The PDK used here is IHP SG13G2 with a modified .lib file: the timing, capacitance and power values were changed, while the .lef, .gds and wire RC files are unchanged. All results below are for the modified .lib, and differ from what the original PDK gives.

File: config.mk
export PLATFORM = ihp-sg13g2
export DESIGN_NAME = rr_arbiter4
export DESIGN_NICKNAME = d
export VERILOG_FILES = /design/src/rtl/rr_arbiter4_pkg.sv /design/src/rtl/rr_arbiter4_decoder2x4.sv /design/src/rtl/rr_arbiter4.sv
export SDC_FILE = /design/constraint.sdc
export NUM_CORES = 1
export LEC_CHECK = 0
export BUFFER_PORTS_ARGS = -buffer_cell sg13g2_buf_1
export CAP_MARGIN = 20
export CORE_AREA = 22 22 85 88
export DETAILED_ROUTE_END_ITERATION = 12
export DIE_AREA = 0 0 107 110
export LIB_FILES = /design/modified/sg13g2_stdcell_typ_1p20V_25C.lib
export MAX_ROUTING_LAYER = Metal4
export PLACE_DENSITY = 0.7
export SYNTH_ARGS = -nofsm -noshare
export SYNTH_HDL_FRONTEND = slang
export SYNTH_HIERARCHICAL = 1
export SYNTH_SLANG_ARGS = --single-unit
File: constraint.sdc
create_clock -name clk -period 1.19 [get_ports clk]
set_input_delay 0 -clock clk [delete_from_list [all_inputs] [get_ports clk]]
set_output_delay 0 -clock clk [all_outputs]
set_load 0.01 [all_outputs]
File: src/rtl/rr_arbiter4_pkg.sv
// Shared definitions for the 4-way round-robin arbiter.
package rr_arbiter4_pkg;

    localparam int unsigned NUM_REQ = 4;
    localparam int unsigned IDX_W   = 2;
    localparam int unsigned CNT_W   = 8;

    typedef enum logic {
        ST_IDLE  = 1'b0,
        ST_GRANT = 1'b1
    } state_t;

    // Requester 0 gets top priority after reset because the search starts after 3.
    localparam logic [IDX_W-1:0] LAST_RST = 2'd3;

endpackage

File: src/rtl/rr_arbiter4_decoder2x4.sv
// 2-to-4 one-hot decoder with enable; output is zero when disabled.
module decoder2x4
    import rr_arbiter4_pkg::*;
(
    input  logic [IDX_W-1:0]   idx,
    input  logic               en,
    output logic [NUM_REQ-1:0] onehot_c
);

    always_comb begin
        onehot_c = '0;
        if (en) begin
            onehot_c[idx] = 1'b1;
        end
    end

endmodule

File: src/rtl/rr_arbiter4.sv
// Round-robin arbiter for 4 requesters with a bounded hold time under contention.
module rr_arbiter4
    import rr_arbiter4_pkg::*;
#(
    parameter int unsigned HOLD_MAX = 4
) (
    input  logic               clk,
    input  logic               rst,
    input  logic [NUM_REQ-1:0] req,
    output logic [NUM_REQ-1:0] grant,
    output logic [IDX_W-1:0]   grant_idx,
    output logic               grant_valid
);

    localparam logic [CNT_W-1:0] HOLD_LAST = CNT_W'(HOLD_MAX - 1);

    state_t           state;
    logic [IDX_W-1:0] last;
    logic [CNT_W-1:0] hold_cnt;
    logic             others_c;
    logic             handoff_c;

    // First requester above start, wrapping; returns start when nothing else is set.
    function automatic logic [IDX_W-1:0] find_winner(input logic [NUM_REQ-1:0] r,
                                                     input logic [IDX_W-1:0]   start);
        logic [IDX_W-1:0] idx;
        find_winner = start;
        for (int k = NUM_REQ; k >= 1; k--) begin
            idx = start + IDX_W'(k);
            if (r[idx]) begin
                find_winner = idx;
            end
        end
    endfunction

    always_comb begin
        others_c  = |(req & ~(NUM_REQ'(1) << grant_idx));
        handoff_c = !req[grant_idx] || ((hold_cnt == HOLD_LAST) && others_c);
    end

    always_ff @(posedge clk) begin
        if (rst) begin
            state       <= ST_IDLE;
            grant_valid <= 1'b0;
            grant_idx   <= '0;
            last        <= LAST_RST;
            hold_cnt    <= '0;
        end else begin
            case (state)
                ST_IDLE: begin
                    if (|req) begin
                        grant_idx   <= find_winner(req, last);
                        grant_valid <= 1'b1;
                        hold_cnt    <= '0;
                        state       <= ST_GRANT;
                    end
                end
                ST_GRANT: begin
                    // Release or hold-limit preemption both hand off without an idle bubble.
                    if (handoff_c) begin
                        last     <= grant_idx;
                        hold_cnt <= '0;
                        if (others_c) begin
                            grant_idx <= find_winner(req, grant_idx);
                        end else begin
                            grant_valid <= 1'b0;
                            state       <= ST_IDLE;
                        end
                    end else if (hold_cnt != HOLD_LAST) begin
                        hold_cnt <= hold_cnt + CNT_W'(1);
                    end
                end
                default: begin
                    state       <= ST_IDLE;
                    grant_valid <= 1'b0;
                end
            endcase
        end
    end

    decoder2x4 u_dec (
        .idx      (grant_idx),
        .en       (grant_valid),
        .onehot_c (grant)
    );

endmodule

File: ihp-sg13g2_excerpts/config.mk
# Excerpt of ihp-sg13g2/config.mk
# A value set with ?= is a default, which the design's own settings replace.
export DONT_USE_CELLS += \
sg13g2_lgcp_1 \
sg13g2_sighold \
sg13g2_slgcp_1 \
sg13g2_dfrbp_2
export IO_PLACER_V ?= Metal2
export IO_PLACER_H ?= Metal3
export MIN_ROUTING_LAYER    ?= Metal2
export MAX_ROUTING_LAYER    ?= Metal5
File: ihp-sg13g2_excerpts/tech.lef
# Excerpt of ihp-sg13g2/lef/sg13g2_tech.lef
LAYER Metal1
  TYPE ROUTING ;
  DIRECTION HORIZONTAL ;
  PITCH 0.42 ;
  WIDTH 0.16 ;
END Metal1
LAYER Metal2
  TYPE ROUTING ;
  DIRECTION VERTICAL ;
  PITCH 0.48 ;
  WIDTH 0.20 ;
END Metal2
LAYER Metal3
  TYPE ROUTING ;
  DIRECTION HORIZONTAL ;
  PITCH 0.42 ;
  WIDTH 0.20 ;
END Metal3
LAYER Metal4
  TYPE ROUTING ;
  DIRECTION VERTICAL ;
  PITCH 0.48 ;
  WIDTH 0.20 ;
END Metal4
LAYER Metal5
  TYPE ROUTING ;
  DIRECTION HORIZONTAL ;
  PITCH 0.42 ;
  WIDTH 0.20 ;
END Metal5
# Excerpt of ihp-sg13g2/lef/sg13g2_stdcell.lef
SITE CoreSite
  CLASS CORE ;
  SIZE 0.48 BY 3.78 ;
END CoreSite
File: ihp-sg13g2_excerpts/setRC.tcl
# Excerpt of ihp-sg13g2/setRC.tcl
# Resistance in kohm and capacitance in pF, per um of wire. Final timing uses extracted values instead.
set_layer_rc -layer Metal2 -resistance 2.53519E-03 -capacitance 1.69121E-04
set_layer_rc -layer Metal3 -resistance 1.54329E-03 -capacitance 1.82832E-04
set_layer_rc -layer Metal4 -resistance 6.31424E-04 -capacitance 1.66454E-04
set_layer_rc -layer Metal5 -resistance 6.84051E-04 -capacitance 8.57431E-05
set_wire_rc -signal -resistance 2.07259E-03 -capacitance 1.73072E-04
set_wire_rc -clock -resistance 2.48603E-03 -capacitance 1.44812E-04
File: ihp-sg13g2_excerpts/modified/cells.lib
/* modified .lib (not the original values) */
/* Excerpt of the modified library that the flow read. It holds, for a selection of cell families,
   the type with the most total area after synthesis (run 1). It also covers part of the worst setup
   path after layout (run 1). Delay tables are given for some arcs of that path, cut to the rows and
   columns near its slews and loads. Of an arc's conditions, only those that set its delay on the
   path are kept. Further tables are examples, with their first few index points only. Everything
   else is left out. */
/* /design/modified/sg13g2_stdcell_typ_1p20V_25C.lib (modified) */
library (sg13g2_stdcell_typ_1p20V_25C) {
  delay_model : table_lookup;
  capacitive_load_unit (1,pf);
  leakage_power_unit : "1pW";
  time_unit : "1ns";
  voltage_unit : "1V";
  nom_voltage : 1.2;
  power_lut_template (POWER_7x7ds1) {
    variable_1 : input_transition_time;
    variable_2 : total_output_net_capacitance;
  }
  lu_table_template (TIMING_DELAY_7x7ds1) {
    variable_1 : input_net_transition;
    variable_2 : total_output_net_capacitance;
  }
  power_lut_template (passive_POWER_7x1ds1) {
    variable_1 : input_transition_time;
  }
  cell (sg13g2_a21o_2) {
    area : 14.5152;
    pin (X) {
      direction : "output";
      function : "((A1*A2)+B1)";
      timing () {
        related_pin : "A2";
        timing_sense : positive_unate;
        timing_type : combinational;
        when : "!B1";
        cell_rise (TIMING_DELAY_7x7ds1) {
          index_1 ("0.0966, 0.174, 0.3294, 0.6408");
          index_2 ("0.001, 0.0468");
          values ( \
            "0.0943586, 0.153593", \
            "0.113789, 0.174088", \
            "0.143225, 0.205992", \
            "0.186605, 0.254038" \
          );
        }
      }
    }
    pin (A1) {
      direction : "input";
      capacitance : 0.00292772;
    }
    pin (A2) {
      direction : "input";
      capacitance : 0.0029213;
    }
    pin (B1) {
      direction : "input";
      capacitance : 0.00277602;
    }
  }
  cell (sg13g2_a21oi_1) {
    area : 9.072;
    cell_leakage_power : 98.4502;
    pin (Y) {
      direction : "output";
      function : "!((A1*A2)+B1)";
      internal_power () {
        related_pin : "B1";
        rise_power (POWER_7x7ds1) {
          index_1 ("0.0186, 0.0966");
          index_2 ("0.001, 0.0234");
          values ( \
            "0.00143311, 0.00171904", \
            "0.00139512, 0.00156001" \
          );
        }
      }
    }
    pin (A1) {
      direction : "input";
      capacitance : 0.00304406;
    }
    pin (A2) {
      direction : "input";
      capacitance : 0.00307998;
    }
    pin (B1) {
      direction : "input";
      capacitance : 0.00290707;
    }
  }
  cell (sg13g2_and2_1) {
    area : 9.072;
    cell_leakage_power : 66.0528;
    pin (X) {
      direction : "output";
      function : "(A*B)";
      timing () {
        related_pin : "A";
        timing_sense : positive_unate;
        timing_type : combinational;
        cell_rise (TIMING_DELAY_7x7ds1) {
          index_1 ("0.0186, 0.0966, 0.174");
          index_2 ("0.001, 0.0234, 0.039");
          values ( \
            "0.0351377, 0.0715935, 0.0947561", \
            "0.0521982, 0.0891699, 0.112292", \
            "0.0633938, 0.100803, 0.124045" \
          );
        }
      }
    }
    pin (A) {
      direction : "input";
      capacitance : 0.00195777;
    }
    pin (B) {
      direction : "input";
      capacitance : 0.00195281;
    }
  }
  cell (sg13g2_buf_1) {
    area : 7.2576;
    cell_leakage_power : 62.8807;
    pin (X) {
      direction : "output";
      function : "A";
      timing () {
        related_pin : "A";
        timing_sense : positive_unate;
        timing_type : combinational;
        cell_rise (TIMING_DELAY_7x7ds1) {
          index_1 ("0.0186, 0.0966, 0.174");
          index_2 ("0.001, 0.0234, 0.039");
          values ( \
            "0.0437368, 0.101477, 0.139824", \
            "0.0730174, 0.131321, 0.16973", \
            "0.0913334, 0.150286, 0.188622" \
          );
        }
      }
    }
    pin (A) {
      direction : "input";
      capacitance : 0.00196915;
    }
  }
  cell (sg13g2_dfrbpq_1) {
    area : 48.9888;
    cell_leakage_power : 296.099;
    pin (Q) {
      direction : "output";
      function : "IQ";
      timing () {
        related_pin : "CLK";
        timing_sense : non_unate;
        timing_type : rising_edge;
        cell_rise (TIMING_DELAY_7x7ds1) {
          index_1 ("0.0186, 0.0966");
          index_2 ("0.001, 0.0234, 0.039");
          values ( \
            "0.137555, 0.194969, 0.233087", \
            "0.170617, 0.228538, 0.266758" \
          );
        }
      }
    }
    pin (CLK) {
      direction : "input";
      capacitance : 0.00218805;
      internal_power () {
        rise_power (passive_POWER_7x1ds1) {
          index_1 ("0.0186, 0.0966");
          values ( \
            "0.00751182, 0.00724914" \
          );
        }
      }
    }
    pin (D) {
      direction : "input";
      capacitance : 0.0011215;
    }
    pin (RESET_B) {
      direction : "input";
      capacitance : 0.00401846;
    }
    ff (IQ,IQN) {
      clear : "RESET_B'";
      clocked_on : "CLK";
      next_state : "D";
    }
  }
  cell (sg13g2_inv_1) {
    area : 5.4432;
    cell_leakage_power : 25.2013;
    pin (Y) {
      direction : "output";
      function : "!(A)";
      timing () {
        related_pin : "A";
        timing_sense : negative_unate;
        timing_type : combinational;
        cell_rise (TIMING_DELAY_7x7ds1) {
          index_1 ("0.0186, 0.0966, 0.174");
          index_2 ("0.001, 0.0234, 0.039");
          values ( \
            "0.0108993, 0.0449954, 0.0679126", \
            "0.0211117, 0.0675109, 0.0913413", \
            "0.0262134, 0.0853459, 0.111956" \
          );
        }
      }
    }
    pin (A) {
      direction : "input";
      capacitance : 0.00220794;
    }
  }
  cell (sg13g2_mux4_1) {
    area : 38.1024;
    cell_leakage_power : 362.681;
    pin (X) {
      direction : "output";
      function : "(A0*(!S0*!S1))+(A1*(S0*!S1))+(A2*(!S0*S1))+(A3*(S0*S1))";
      timing () {
        related_pin : "A0";
        timing_sense : positive_unate;
        timing_type : combinational;
        cell_rise (TIMING_DELAY_7x7ds1) {
          index_1 ("0.0186, 0.0966, 0.174");
          index_2 ("0.001, 0.0234");
          values ( \
            "0.0756212, 0.119446", \
            "0.0937453, 0.137645", \
            "0.108902, 0.153322" \
          );
        }
      }
    }
    pin (A0) {
      direction : "input";
      capacitance : 0.00214245;
    }
    pin (A1) {
      direction : "input";
      capacitance : 0.002125;
    }
    pin (A2) {
      direction : "input";
      capacitance : 0.00214141;
    }
    pin (A3) {
      direction : "input";
      capacitance : 0.00218896;
    }
    pin (S0) {
      direction : "input";
      capacitance : 0.00635156;
    }
    pin (S1) {
      direction : "input";
      capacitance : 0.0038639;
    }
  }
  cell (sg13g2_nand2_1) {
    area : 7.2576;
    cell_leakage_power : 54.4346;
    pin (Y) {
      direction : "output";
      function : "!(A*B)";
    }
    pin (A) {
      direction : "input";
      capacitance : 0.0023376;
    }
    pin (B) {
      direction : "input";
      capacitance : 0.00241228;
    }
  }
  cell (sg13g2_nand3b_1) {
    area : 12.7008;
    pin (Y) {
      direction : "output";
      function : "!(!A_N*B*C)";
      timing () {
        related_pin : "B";
        timing_sense : negative_unate;
        timing_type : combinational;
        cell_fall (TIMING_DELAY_7x7ds1) {
          index_1 ("0.0186, 0.0966");
          index_2 ("0.001, 0.0234, 0.039");
          values ( \
            "0.0292404, 0.100058, 0.148587", \
            "0.0421345, 0.117488, 0.166258" \
          );
        }
      }
    }
    pin (A_N) {
      direction : "input";
      capacitance : 0.00180027;
    }
    pin (B) {
      direction : "input";
      capacitance : 0.0024082;
    }
    pin (C) {
      direction : "input";
      capacitance : 0.00242177;
    }
  }
  cell (sg13g2_nor2_1) {
    area : 7.2576;
    cell_leakage_power : 33.1694;
    pin (Y) {
      direction : "output";
      function : "!(A+B)";
      internal_power () {
        related_pin : "B";
        rise_power (POWER_7x7ds1) {
          index_1 ("0.0186, 0.0966");
          index_2 ("0.001, 0.0234, 0.039");
          values ( \
            "0.00130969, 0.00155465, 0.00155612", \
            "0.00126078, 0.00140614, 0.00142697" \
          );
        }
      }
    }
    pin (A) {
      direction : "input";
      capacitance : 0.00261498;
    }
    pin (B) {
      direction : "input";
      capacitance : 0.00251039;
    }
  }
  cell (sg13g2_nor4_2) {
    area : 21.7728;
    pin (Y) {
      direction : "output";
      function : "!(A+B+C+D)";
      timing () {
        related_pin : "B";
        timing_sense : negative_unate;
        timing_type : combinational;
        cell_rise (TIMING_DELAY_7x7ds1) {
          index_1 ("0.0186, 0.0966");
          index_2 ("0.001, 0.0468");
          values ( \
            "0.0883137, 0.316403", \
            "0.109371, 0.338564" \
          );
        }
      }
    }
    pin (A) {
      direction : "input";
      capacitance : 0.00495264;
    }
    pin (B) {
      direction : "input";
      capacitance : 0.00491676;
    }
    pin (C) {
      direction : "input";
      capacitance : 0.00487797;
    }
    pin (D) {
      direction : "input";
      capacitance : 0.00475921;
    }
  }
  cell (sg13g2_o21ai_1) {
    area : 9.072;
    cell_leakage_power : 70.9184;
    pin (Y) {
      direction : "output";
      function : "!((A1+A2)*B1)";
      timing () {
        related_pin : "A1";
        timing_sense : negative_unate;
        timing_type : combinational;
        cell_rise (TIMING_DELAY_7x7ds1) {
          index_1 ("0.0186, 0.0966, 0.174");
          index_2 ("0.001, 0.0234, 0.039");
          values ( \
            "0.0387681, 0.129704, 0.191971", \
            "0.055302, 0.148499, 0.21093", \
            "0.0660527, 0.164584, 0.227243" \
          );
        }
      }
    }
    pin (A1) {
      direction : "input";
      capacitance : 0.00360756;
    }
    pin (A2) {
      direction : "input";
      capacitance : 0.00357444;
    }
    pin (B1) {
      direction : "input";
      capacitance : 0.0034343;
    }
  }
  cell (sg13g2_or2_1) {
    area : 9.072;
    cell_leakage_power : 67.788;
    pin (X) {
      direction : "output";
      function : "(A+B)";
      timing () {
        related_pin : "A";
        timing_sense : positive_unate;
        timing_type : combinational;
        cell_rise (TIMING_DELAY_7x7ds1) {
          index_1 ("0.0186, 0.0966, 0.174");
          index_2 ("0.001, 0.0234");
          values ( \
            "0.03382, 0.0734046", \
            "0.0561182, 0.0960168", \
            "0.0704982, 0.110918" \
          );
        }
      }
    }
    pin (A) {
      direction : "input";
      capacitance : 0.00204906;
    }
    pin (B) {
      direction : "input";
      capacitance : 0.00190661;
    }
  }
  cell (sg13g2_tiehi) {
    area : 7.2576;
    cell_leakage_power : 37.1623;
    pin (L_HI) {
      direction : "output";
      function : "1";
    }
  }
}
(results with the modified .lib)
---- The excerpt's cells in the synthesized netlist (run 1) ----
cells by type
  cell type         count  area of all instances (µm²)
  dfrbpq_1          14     685.8
  nor2_1            18     130.6
  a21oi_1           14     127.0
  mux4_1            3      114.3
  o21ai_1           9      81.6
  nand2_1           9      65.3
  nand3b_1          5      63.5
  and2_1            6      54.4
  inv_1             6      32.7
  buf_1             4      29.0
  or2_1             3      27.2
  nor4_2            1      21.8
  a21o_2            1      14.5
  tiehi             1      7.3
  other types (19)  43     482.5
  total             137    1937.7

---- Slew, load and delay along the final worst setup path (run 1) ----
Loads are pin plus wire capacitance. Wire resistance can move a delay away from a plain table lookup.
launch
  kind .................................... reg-to-reg
  launch clock arrival .................... 0.1478 ns
arcs
  cell type  timing arc  transitions  wire delay to the input (ns)  slew at the input (ns)  fanout  load (pF)  cell delay (ns)  output arrival (ns)
  dfrbpq_1   CLK->Q      rise->rise   0.0000                        0.0635                  7       0.0245     0.2169           0.3647
  nand3b_1   B->Y        rise->fall   0.0001                        0.0927                  2       0.0106     0.0737           0.4384
  nor4_2     B->Y        fall->rise   0.0001                        0.0596                  5       0.0174     0.1814           0.6199
  nor2_1     B->Y        rise->fall   0.0002                        0.1651                  1       0.0035     0.0531           0.6733
  a221oi_1   B1->Y       fall->rise   0.0000                        0.0363                  4       0.0151     0.1736           0.8469
  a21o_2     A2->X       rise->rise   0.0002                        0.1874                  1       0.0071     0.1244           0.9714
  a21oi_2    A2->Y       rise->fall   0.0000                        0.0272                  1       0.0024     0.0357           1.0072
end of the path
  arrival ................................. 1.0072 ns
  data required time ...................... 1.2441 ns
  slack ................................... 0.2369 ns

(results with the modified .lib)
==> results_dict.tcl, run 1 <==
set metrics [dict create \
    grt_max_degree 9 \
    cts_buffer_depth 2 \
    area_growth_pct 10.3 \
    ios 13 \
    wl_per_cell_um 19.6 \
    setup_viol 0 \
    ir_drop_v 0.00273 \
    crit_required_ns 1.24 \
    diodes 0 \
    powerDensity_nw_per_um2 375 \
    ff2ff_path_depth 6 \
    htreeDepth 1 \
    clkSinkCount 14 \
    clk_pin_slew_ns 0.06 \
    p_sw_w 0.000214 \
    reg2reg_slack_ns 0.24 \
    port_buffers 12 \
    max_cap_viol_count 0 \
    max_slew_margin_pct 92.5 \
    fin_setup_tns_ns 0 \
    seq_power_share_pct 58.5 \
    wl_um 3260 \
    routed_via_density 6.13 \
    drtPass1Iterations 4 \
    vias 1017 \
    critPathCaptureType "flop" \
    yosys.area_share.simple_pct 35.7 \
    yosys.area.top_type "dfrbpq_1" \
    initial_core_util_pct 48.0 \
    finClkSkew_ns 0.00342 \
    fanout_violations 0 \
    coreArea_sq_um 4040 \
    p_clk_share_pct 16.2 \
    ant_nets 0 \
    ys_warn_count 4 \
    drcViolationCount 0 \
    layout-drive-gt1-share_pct 5.42 \
    grt.total_usage_pct 5.57 \
    globalRouteOverflowTotal 0 \
    holdPathEnd "state" \
    fin_crit_ns 0.953 \
    ys_top_cells_by_area "dfrbpq_1, nor2_1, a21oi_1" \
    grt_pass1_wl_um 5380 \
    report.final.slew_viol_count 0 \
    cts_buffers 3 \
    die_h_um 110 \
    synth_top_area_share_pct 35.4 \
    avgSynthCellArea_sq_um 14.1 \
    nNetsFinal 174 \
    cts-root-buf "buf_2" \
    yosysUniqueCellTypes 33 \
    cts_setup_buffers 0 \
    hold_viol_final 0 \
    finalCritPeriodShare_pct 80.1 \
    die_area_sq_um 11800 \
    syn_area_sq_um 1940 \
    fillers 234 \
    drtIter0Drc 59 \
    fmax_mhz 1050 \
    outcome "finished, final reports clean" \
    synth_xor_area_share_pct 0 \
    hold_depth 4 \
    tap-cell-count 0 \
    dieWidth_um 107 \
    ys_seq_elements 14 \
    p_comb_share_pct 25.3 \
    worstMarginPinSlew_ns 0.187 \
    antenna_found_initial 0 \
    reg2reg_to "grant_idx[0]" \
    critPathKind "reg2reg" \
    total_leakage_power_nw 79.9 \
    placementRows 17 \
    intPower_w 0.000587 \
    grt_pass1_vias 962 \
    synth_mux_area_share_pct 6.84 \
    fin_util_pct 52.9 \
    place_worst_setup_slack_ns 0.264 \
    hpwlAfterDp_um 2680 \
    hold_path.class "in2reg" \
    startpoint_type "flop" \
    swShare_pct 26.7 \
    synthCells 137 \
    crit_fanout 7 \
    cts_tree "done" \
    min_from "req[1]" \
    ys.flop_type "dfrbpq_1" \
    place.gp.congestion 0.573 \
    arrival_ns 1.01 \
    setup_slack_ns 0.237 \
    synth_comb_area_leader "simple AND/OR/NAND/NOR gates" \
    ys_seq_area_share_pct 35.4 \
    synth_compound_area_share_pct 16.1 \
    rsz0062_at_grt "no" \
    ctsResizeCount 0 \
    r2r-start "hold_cnt[0]" \
    clkLatencyLatePin_ns 0.15 \
]
==> cell families (layout without fill, tap and decap cells) <==
| kind of cell | Yosys count | in the layout |
|---|---|---|
| DFF | 14 | 14 |
| other | 1 | 14 |
| and+or+nand+nor | 74 | 74 |
| muxes | 4 | 4 |
| AOI/OAI and AO/OA | 31 | 31 |
| buffers and inverters | 13 | 29 |
==> metal layers <==
layer / track usage, % / up-vias / wire length, um
Metal1: - / 541 / -
Metal2: 10.5 / 438 / 1730
Metal3: 6.11 / 38 / 1410
Metal4: 0 / 0 / 125
Metal5: - / - / 0
==> layout make-up <==
class	count	area [sq um]	area share, %
Multi-Input combinational cell	109	1140	53.1
Sequential cell	14	686	32.1
Timing Repair Buffer	20	154	7.22
Tie cell	14	102	4.75
Inverter	6	32.7	1.53
Clock buffer	3	27.2	1.27
==> sequential cells by signal (all words and copies together), names as in the netlist <==
register     flops
hold_cnt         8
grant_idx        2
last             2
grant_valid      1
state            1
==> repair_timing <==
item | in CTS | in global routing
hold buffers | 1 | 0
setup endpoints to repair | 0 | 0
endpoints found under the hold margin | 1 | 0
==> cells in the final DEF, fill, tap and decap left out, drive strengths merged, types with 5 or more instances in the layout <==
| cell type | n |
|---|---|
| and2 | 6 |
| nor2 | 18 |
| buf | 22 |
| nand2 | 9 |
| o21ai | 9 |
| a21oi | 15 |
| nand3b | 5 |
| nor2b | 8 |
| nor3 | 5 |
| tiehi | 14 |
| inv | 6 |
| nand2b | 5 |
| dfrbpq | 14 |
==> synthesized netlist by cell type (2+ instances only) <==
cell type  number
nor2_1         18
mux4_1          3
a21oi_1        14
o21ai_1         9
and2_1          6
nor2b_2         2
nor3_1          5
or2_1           3
buf_1           4
a22oi_1         3
nand2b_1        5
or3_1           2
dfrbpq_1       14
nor2b_1         6
inv_1           6
a221oi_1        2
nand4_1         4
nand3_1         4
nand2_1         9
nand3b_1        5
==> worst max-delay path, cell delays in order, from the launching register on <==
cell and delay [ns]:
dfrbpq_1 0.22, nand3b_1 0.07, nor4_2 0.18, nor2_1 0.05, a221oi_1 0.17, a21o_2 0.12, a21oi_2 0.04
==> metrics by stage <==
| step | cell area [sq um] | total power [W] | instances | hold slack [ns] |
|---|---|---|---|---|
| detailed placement | 2090 | 0.000677 | 162 | 0.135 |
| finish | 2140 | 0.000801 | 166 | 0.0771 |
| CTS | 2140 | 0.000806 | 166 | 0.0732 |
| global route | 2140 | 0.000845 | 166 | 0.0986 |
| floorplan | 2030 | 0.000633 | 150 | 0.123 |
| global placement | 2090 | 0.000670 | 162 | 0.138 |
==> power groups by stage <==
stage / clock, W / sequential [W] / combinational, W
detailed placement: 0 / 0.000477 / 0.000200
CTS: 0.000136 / 0.000469 / 0.000202
global placement: 0 / 0.000476 / 0.000195
floorplan: 0 / 0.000473 / 0.000160
global route: 0.000146 / 0.000471 / 0.000228
finish: 0.000129 / 0.000469 / 0.000203
==> worst max-delay path by stage <==
stage                       from  slack [ns]  cells past startpoint      endpoint
global route         hold_cnt[0]        0.15                      6  grant_idx[0]
floorplan           grant_idx[0]        0.33                      7  grant_idx[0]
CTS                  hold_cnt[0]        0.24                      6  grant_idx[0]
detailed placement   hold_cnt[0]        0.26                      6  grant_idx[0]
finish               hold_cnt[0]        0.24                      6  grant_idx[0]
global placement     hold_cnt[0]        0.31                      6  grant_idx[0]
Note: power is estimated with default switching activity, not from simulation.
==> run 2, diff against run 1 <==
- clock period: 1.19 -> 0.9 ns (I/O delays scaled with it)
(results with the modified .lib)
==> run 2 against run 1 <==
Count of clock-buffer cells in the layout is the same. Sequential power up 32%. Largest power group unchanged. Critical endpoint unchanged. Critical path type unchanged. Cell count rose by 4.2%.
==> results_dict.tcl, run 2 (synthesized netlist as in run 1, its figures left out) <==
set metrics [dict create \
    htreeDepth 1 \
    reg2reg_slack_ns 0.04 \
    max_slew_margin_pct 95.0 \
    fin_area_sq_um 2210 \
    clkLatencyLatePin_ns 0.15 \
    wl_per_cell_um 19.0 \
    critPathCaptureType "flop" \
    clkSinkCount 14 \
    ir_drop_v 0.00280 \
    reg2reg_to "grant_idx[0]" \
    largestRegisters "hold_cnt (8), grant_idx (2), last (2)" \
    setup_slack_ns 0.0446 \
    place.gp.congestion 0.580 \
    diodes 0 \
    layout_common_cells "buf_1, nor2_1, tiehi, a21oi_1, dfrbpq_1" \
    hold_viol_final 0 \
    area_growth_pct 14.2 \
    drcViolationCount 0 \
    powerDensity_nw_per_um2 485 \
    fillers 237 \
    grt_pass1_vias 1053 \
    largest_reg_flops 8 \
    port_buffers 12 \
    startpoint_type "flop" \
    layout_commonest_cell "buf_1" \
    ff2ff_path_depth 8 \
    crit_required_ns 0.95 \
    post_dp_cell_area_sq_um 2140 \
    die_h_um 110 \
    fin_crit_ns 0.855 \
    arrival_ns 0.90 \
    outcome "finished, final reports clean" \
    cts_tree "done" \
    layout-drive-gt1-share_pct 9.25 \
    grt.total_usage_pct 5.59 \
    dieWidth_um 107 \
    hold_depth 4 \
    fin_setup_tns_ns 0 \
    ant_nets 0 \
    coreArea_sq_um 4040 \
    antenna_found_initial 0 \
    wl_um 3290 \
    worstMarginPinSlew_ns 0.124 \
    multi_input_area_sq_um 1150 \
    report.final.slew_viol_count 0 \
    finalCritPeriodShare_pct 95.0 \
    finClkSkew_ns 0.00695 \
    nNetsFinal 181 \
    ios 13 \
    cts_buffer_depth 2 \
    drtPass1Iterations 4 \
    cts_buffers 3 \
    cts-root-buf "buf_2" \
    drtIter0Drc 53 \
    initial_core_util_pct 48.0 \
    clk_pin_slew_ns 0.07 \
    min_from "req[1]" \
    fanout_violations 0 \
    total_leakage_power_nw 77.9 \
    fin_util_pct 54.8 \
    layout.cells.non_filler 173 \
    die_area_sq_um 11800 \
    grt_max_degree 9 \
    vias 1021 \
    critPathKind "reg2reg" \
    hpwlAfterDp_um 2590 \
    hold_path.class "in2reg" \
    placementRows 17 \
    r2r-start "grant_idx[0]" \
    crit_path_start "grant_idx[0]" \
    setup_viol 0 \
    grt_pass1_wl_um 5530 \
    max_cap_viol_count 0 \
    dpl.cell_count 168 \
    globalRouteOverflowTotal 0 \
    fmax_mhz 1170 \
    holdPathEnd "state" \
    seq_area_sq_um 691 \
    tap-cell-count 0 \
    crit_fanout 6 \
    place_worst_setup_slack_ns 0.00488 \
    regMostFlops "hold_cnt" \
    routed_via_density 5.90 \
]
==> run 2: timing repair <==
action | CTS | global route
gates resized for setup | 1 | 5
hold buffers | 1 | 0
endpoints found under the hold margin | 1 | 0
pin swaps | 0 | 1
setup buffers | 0 | 1
endpoints found under the setup margin | 1 | 8
==> run 2: worst max-delay path, stage by stage (launching register included) <==
cell	delay, ns
dfrbpq_2	0.20
buf_2	0.10
nand2b_1	0.04
nand4_1	0.09
nand2_1	0.04
a221oi_1	0.05
buf_2	0.09
a21o_2	0.11
a21oi_2	0.05
==> run 2: through the flow <==
stage / power (W) / hold WS (ns)
final: 0.00107 / 0.0753
after global placement: 0.000890 / 0.148
after floorplan: 0.000836 / 0.123
after CTS: 0.00107 / 0.0722
after detailed placement: 0.000897 / 0.151
after global routing: 0.00114 / 0.0936
==> run 2: how the worst max path moves through the flow <==
| stage | cells after the start | slack (ns) | to |
|---|---|---|---|
| 2_1_floorplan | 7 | 0.04 | grant_idx[0] |
| 3_3_place_gp | 7 | 0.05 | last[1] |
| 3_5_place_dp | 6 | 0.005 | grant_idx[0] |
| 4_1_cts | 7 | 0.007 | grant_idx[0] |
| 5_1_grt | 7 | -0.002 | hold_cnt[7] |
| 6_report | 8 | 0.04 | grant_idx[0] |
==> run 2: layout make-up <==
class	instances	share of cell area (%)
Tie cell	14	4.59
Inverter	6	1.48
Multi-Input combinational cell	109	52.0
Clock buffer	3	1.23
Timing Repair Buffer	27	9.43
Sequential cell	14	31.2
==> run 2: routing by layer <==
layer / track usage [%] / wire length, um / vias to the layer above / part of all wire (%)
Metal5: - / 0 / - / 0
Metal3: 6.91 / 1460 / 22 / 44
Metal2: 9.48 / 1750 / 445 / 53
Metal4: 0 / 85 / 0 / 2.6
Metal1: - / - / 554 / -
==> run 2: report_power, final <==
group          internal (W)  switching, W
Combinational      0.000133      0.000152
Sequential         0.000595     0.0000263
Clock             0.0000597      0.000109
Total              0.000787      0.000287
==> run 3, diff against run 2 <==
- CAP_MARGIN: 20 -> default
- CORE_AREA: 22 22 85 88 -> 25 25 88 91
- DIE_AREA: 0 0 107 110 -> 0 0 113 116
(results with the modified .lib)
==> run 3 against run 2 <==
Clock power about the same. First-iteration DRC count increased by 110%. Maximum frequency about the same. Sequential cell count unchanged. Worst setup slack about the same. Wire length increased by 9.5%. Largest cell class unchanged. Critical path depth decreased by 1. Die area increased by 11%. Combinational power about the same. Cell count unchanged. Hold slack got worse by 0.034 ns. Global-route usage decreased by 0.17 points.
==> results_dict.tcl, run 3 (synthesized netlist as in run 1, its figures left out) <==
set metrics [dict create \
    outcome "finished, final reports clean" \
    critPathKind "reg2reg" \
    grt_pass1_vias 1052 \
    fin_area_sq_um 2190 \
    hold_viol_final 0 \
    largest_reg_flops 8 \
    report.final.slew_viol_count 0 \
    layout-drive-gt1-share_pct 9.25 \
    cts_buffer_depth 2 \
    cp_cell_sequence "nand3b_1, nor4_2, buf_2, nand3_1, a21oi_1, nor3_1, a21oi_1" \
    cp-endpoint "last[0]" \
    critPathCaptureType "flop" \
    tap-cell-count 0 \
    fin_setup_tns_ns 0 \
    port_buffers 12 \
    largestRegisters "hold_cnt (8), grant_idx (2), last (2)" \
    wl_metal4_um 59 \
    die_area_sq_um 13100 \
    place_worst_setup_slack_ns 0.0457 \
    fin_util_pct 54.7 \
    rsz0062_at_grt "yes" \
    drt-metal2-wl_um 2000 \
    setup_viol 0 \
    min_from "rst" \
    arrival_ns 0.90 \
    reg2reg_to "last[0]" \
    ant_nets 0 \
    grt_max_degree 9 \
    htreeDepth 1 \
    vias 1005 \
    post_dp_cell_area_sq_um 2140 \
    cts_tree "done" \
    crit_fanout 4 \
    max_cap_viol_count 0 \
    grt_pass1_wl_um 5940 \
    fmax_mhz 1170 \
    layout_commonest_cell "buf_1" \
    initial_core_util_pct 48.3 \
    setup_slack_ns 0.0449 \
    globalRouteOverflowTotal 0 \
    diodes 0 \
    drtPass1Iterations 4 \
    clkLatencyLatePin_ns 0.15 \
    wl_per_cell_um 20.8 \
    worstPathBufferInverterCount 1 \
    cts_buffers 3 \
    critPathTopFamily "simple AND/OR/NAND/NOR gates" \
    max_stage_delay_ns 0.18 \
    hpwlAfterDp_um 2890 \
    area_growth_pct 13.1 \
    nNetsFinal 181 \
    ios 13 \
    reg2reg_slack_ns 0.04 \
    grt.total_usage_pct 5.42 \
    routed_via_density 5.81 \
    worstMarginPinSlew_ns 0.132 \
    coreArea_sq_um 4010 \
    crit_slowest_cell "dfrbpq_1" \
    powerDensity_nw_per_um2 489 \
    metal3_length_um 1540 \
    worst-path-stages 7 \
    crit_path_start "hold_cnt[2]" \
    placementRows 17 \
    cts_hold_buf 0 \
    dieWidth_um 113 \
    drtIter0Drc 113 \
    finalCritPeriodShare_pct 95.0 \
    max_slew_margin_pct 94.8 \
    die_h_um 116 \
    layout_common_cells "buf_1, nor2_1, a21oi_1, tiehi, dfrbpq_1" \
    hold_path.class "in2reg" \
    crit_required_ns 0.94 \
    r2r-start "hold_cnt[2]" \
    cpMostUsedCell "a21oi_1" \
    clk_pin_slew_ns 0.06 \
    p_total_w 0.00107 \
    drcViolationCount 0 \
    place.gp.congestion 0.635 \
    fanout_violations 0 \
    startpoint_type "flop" \
    ir_drop_v 0.00301 \
    antenna_found_initial 0 \
    fin_crit_ns 0.855 \
    total_leakage_power_nw 75.0 \
    regMostFlops "hold_cnt" \
    wl_um 3600 \
    ff2ff_path_depth 7 \
    clkSinkCount 14 \
    cts-root-buf "buf_2" \
    finClkSkew_ns 0.00217 \
]
[run 3: cell count changes in the layout (fill, tap and decap cells not counted)]
cell and change:
nor4_1 +1, a21oi_2 -1, nor4_2 -1, a21oi_1 +1, buf_2 +1, a21o_1 -1, a21o_2 +1, dlygate4sd3_1 -1
[run 3: report_power, final]
group	switching (W)	internal, W	total [W]
Combinational	0.000153	0.000130	0.000282
Clock	0.000111	0.0000597	0.000170
Sequential	0.0000249	0.000595	0.000620
[run 3: worst register-to-register path, stage by stage, from the launching register on]
cell	delay (ns)
dfrbpq_1	0.18
nand3b_1	0.07
nor4_2	0.14
buf_2	0.10
nand3_1	0.05
a21oi_1	0.11
nor3_1	0.05
a21oi_1	0.05
[run 3: metrics by stage]
stage / cells / hold slack (ns)
2_1_floorplan: 150 / 0.123
3_3_place_gp: 169 / 0.206
3_5_place_dp: 169 / 0.209
4_1_cts: 172 / 0.0474
5_1_grt: 173 / 0.0627
6_report: 173 / 0.0415
[run 3: repair_timing]
| item | CTS | global route |
|---|---|---|
| setup buffers | 0 | 1 |
| endpoints found under the setup margin | 0 | 8 |
| gates resized for setup | 0 | 6 |
[run 3: layout make-up]
type                    count  area (sq um)
tie cells                  14           102
repair buffers             27           201
fillers                   247          1820
multi-input cells         109          1140
flip-flops and latches     14           691
inverters                   6          32.7
clock buffers               3          27.2
[run 3: layer usage]
layer,GRT usage [%],part of all wire (%),vias to the layer above
Metal5,-,0,-
Metal2,10.0,56,442
Metal3,6.08,43,8
Metal1,-,-,555
Metal4,0,1.6,0
[run 3: how the worst min path moves through the flow]
stage / to / cells past startpoint
floorplan: state / 3
global placement: hold_cnt[4] / 2
detailed placement: hold_cnt[4] / 2
CTS: hold_cnt[4] / 2
global route: hold_cnt[4] / 2
finish: hold_cnt[4] / 2
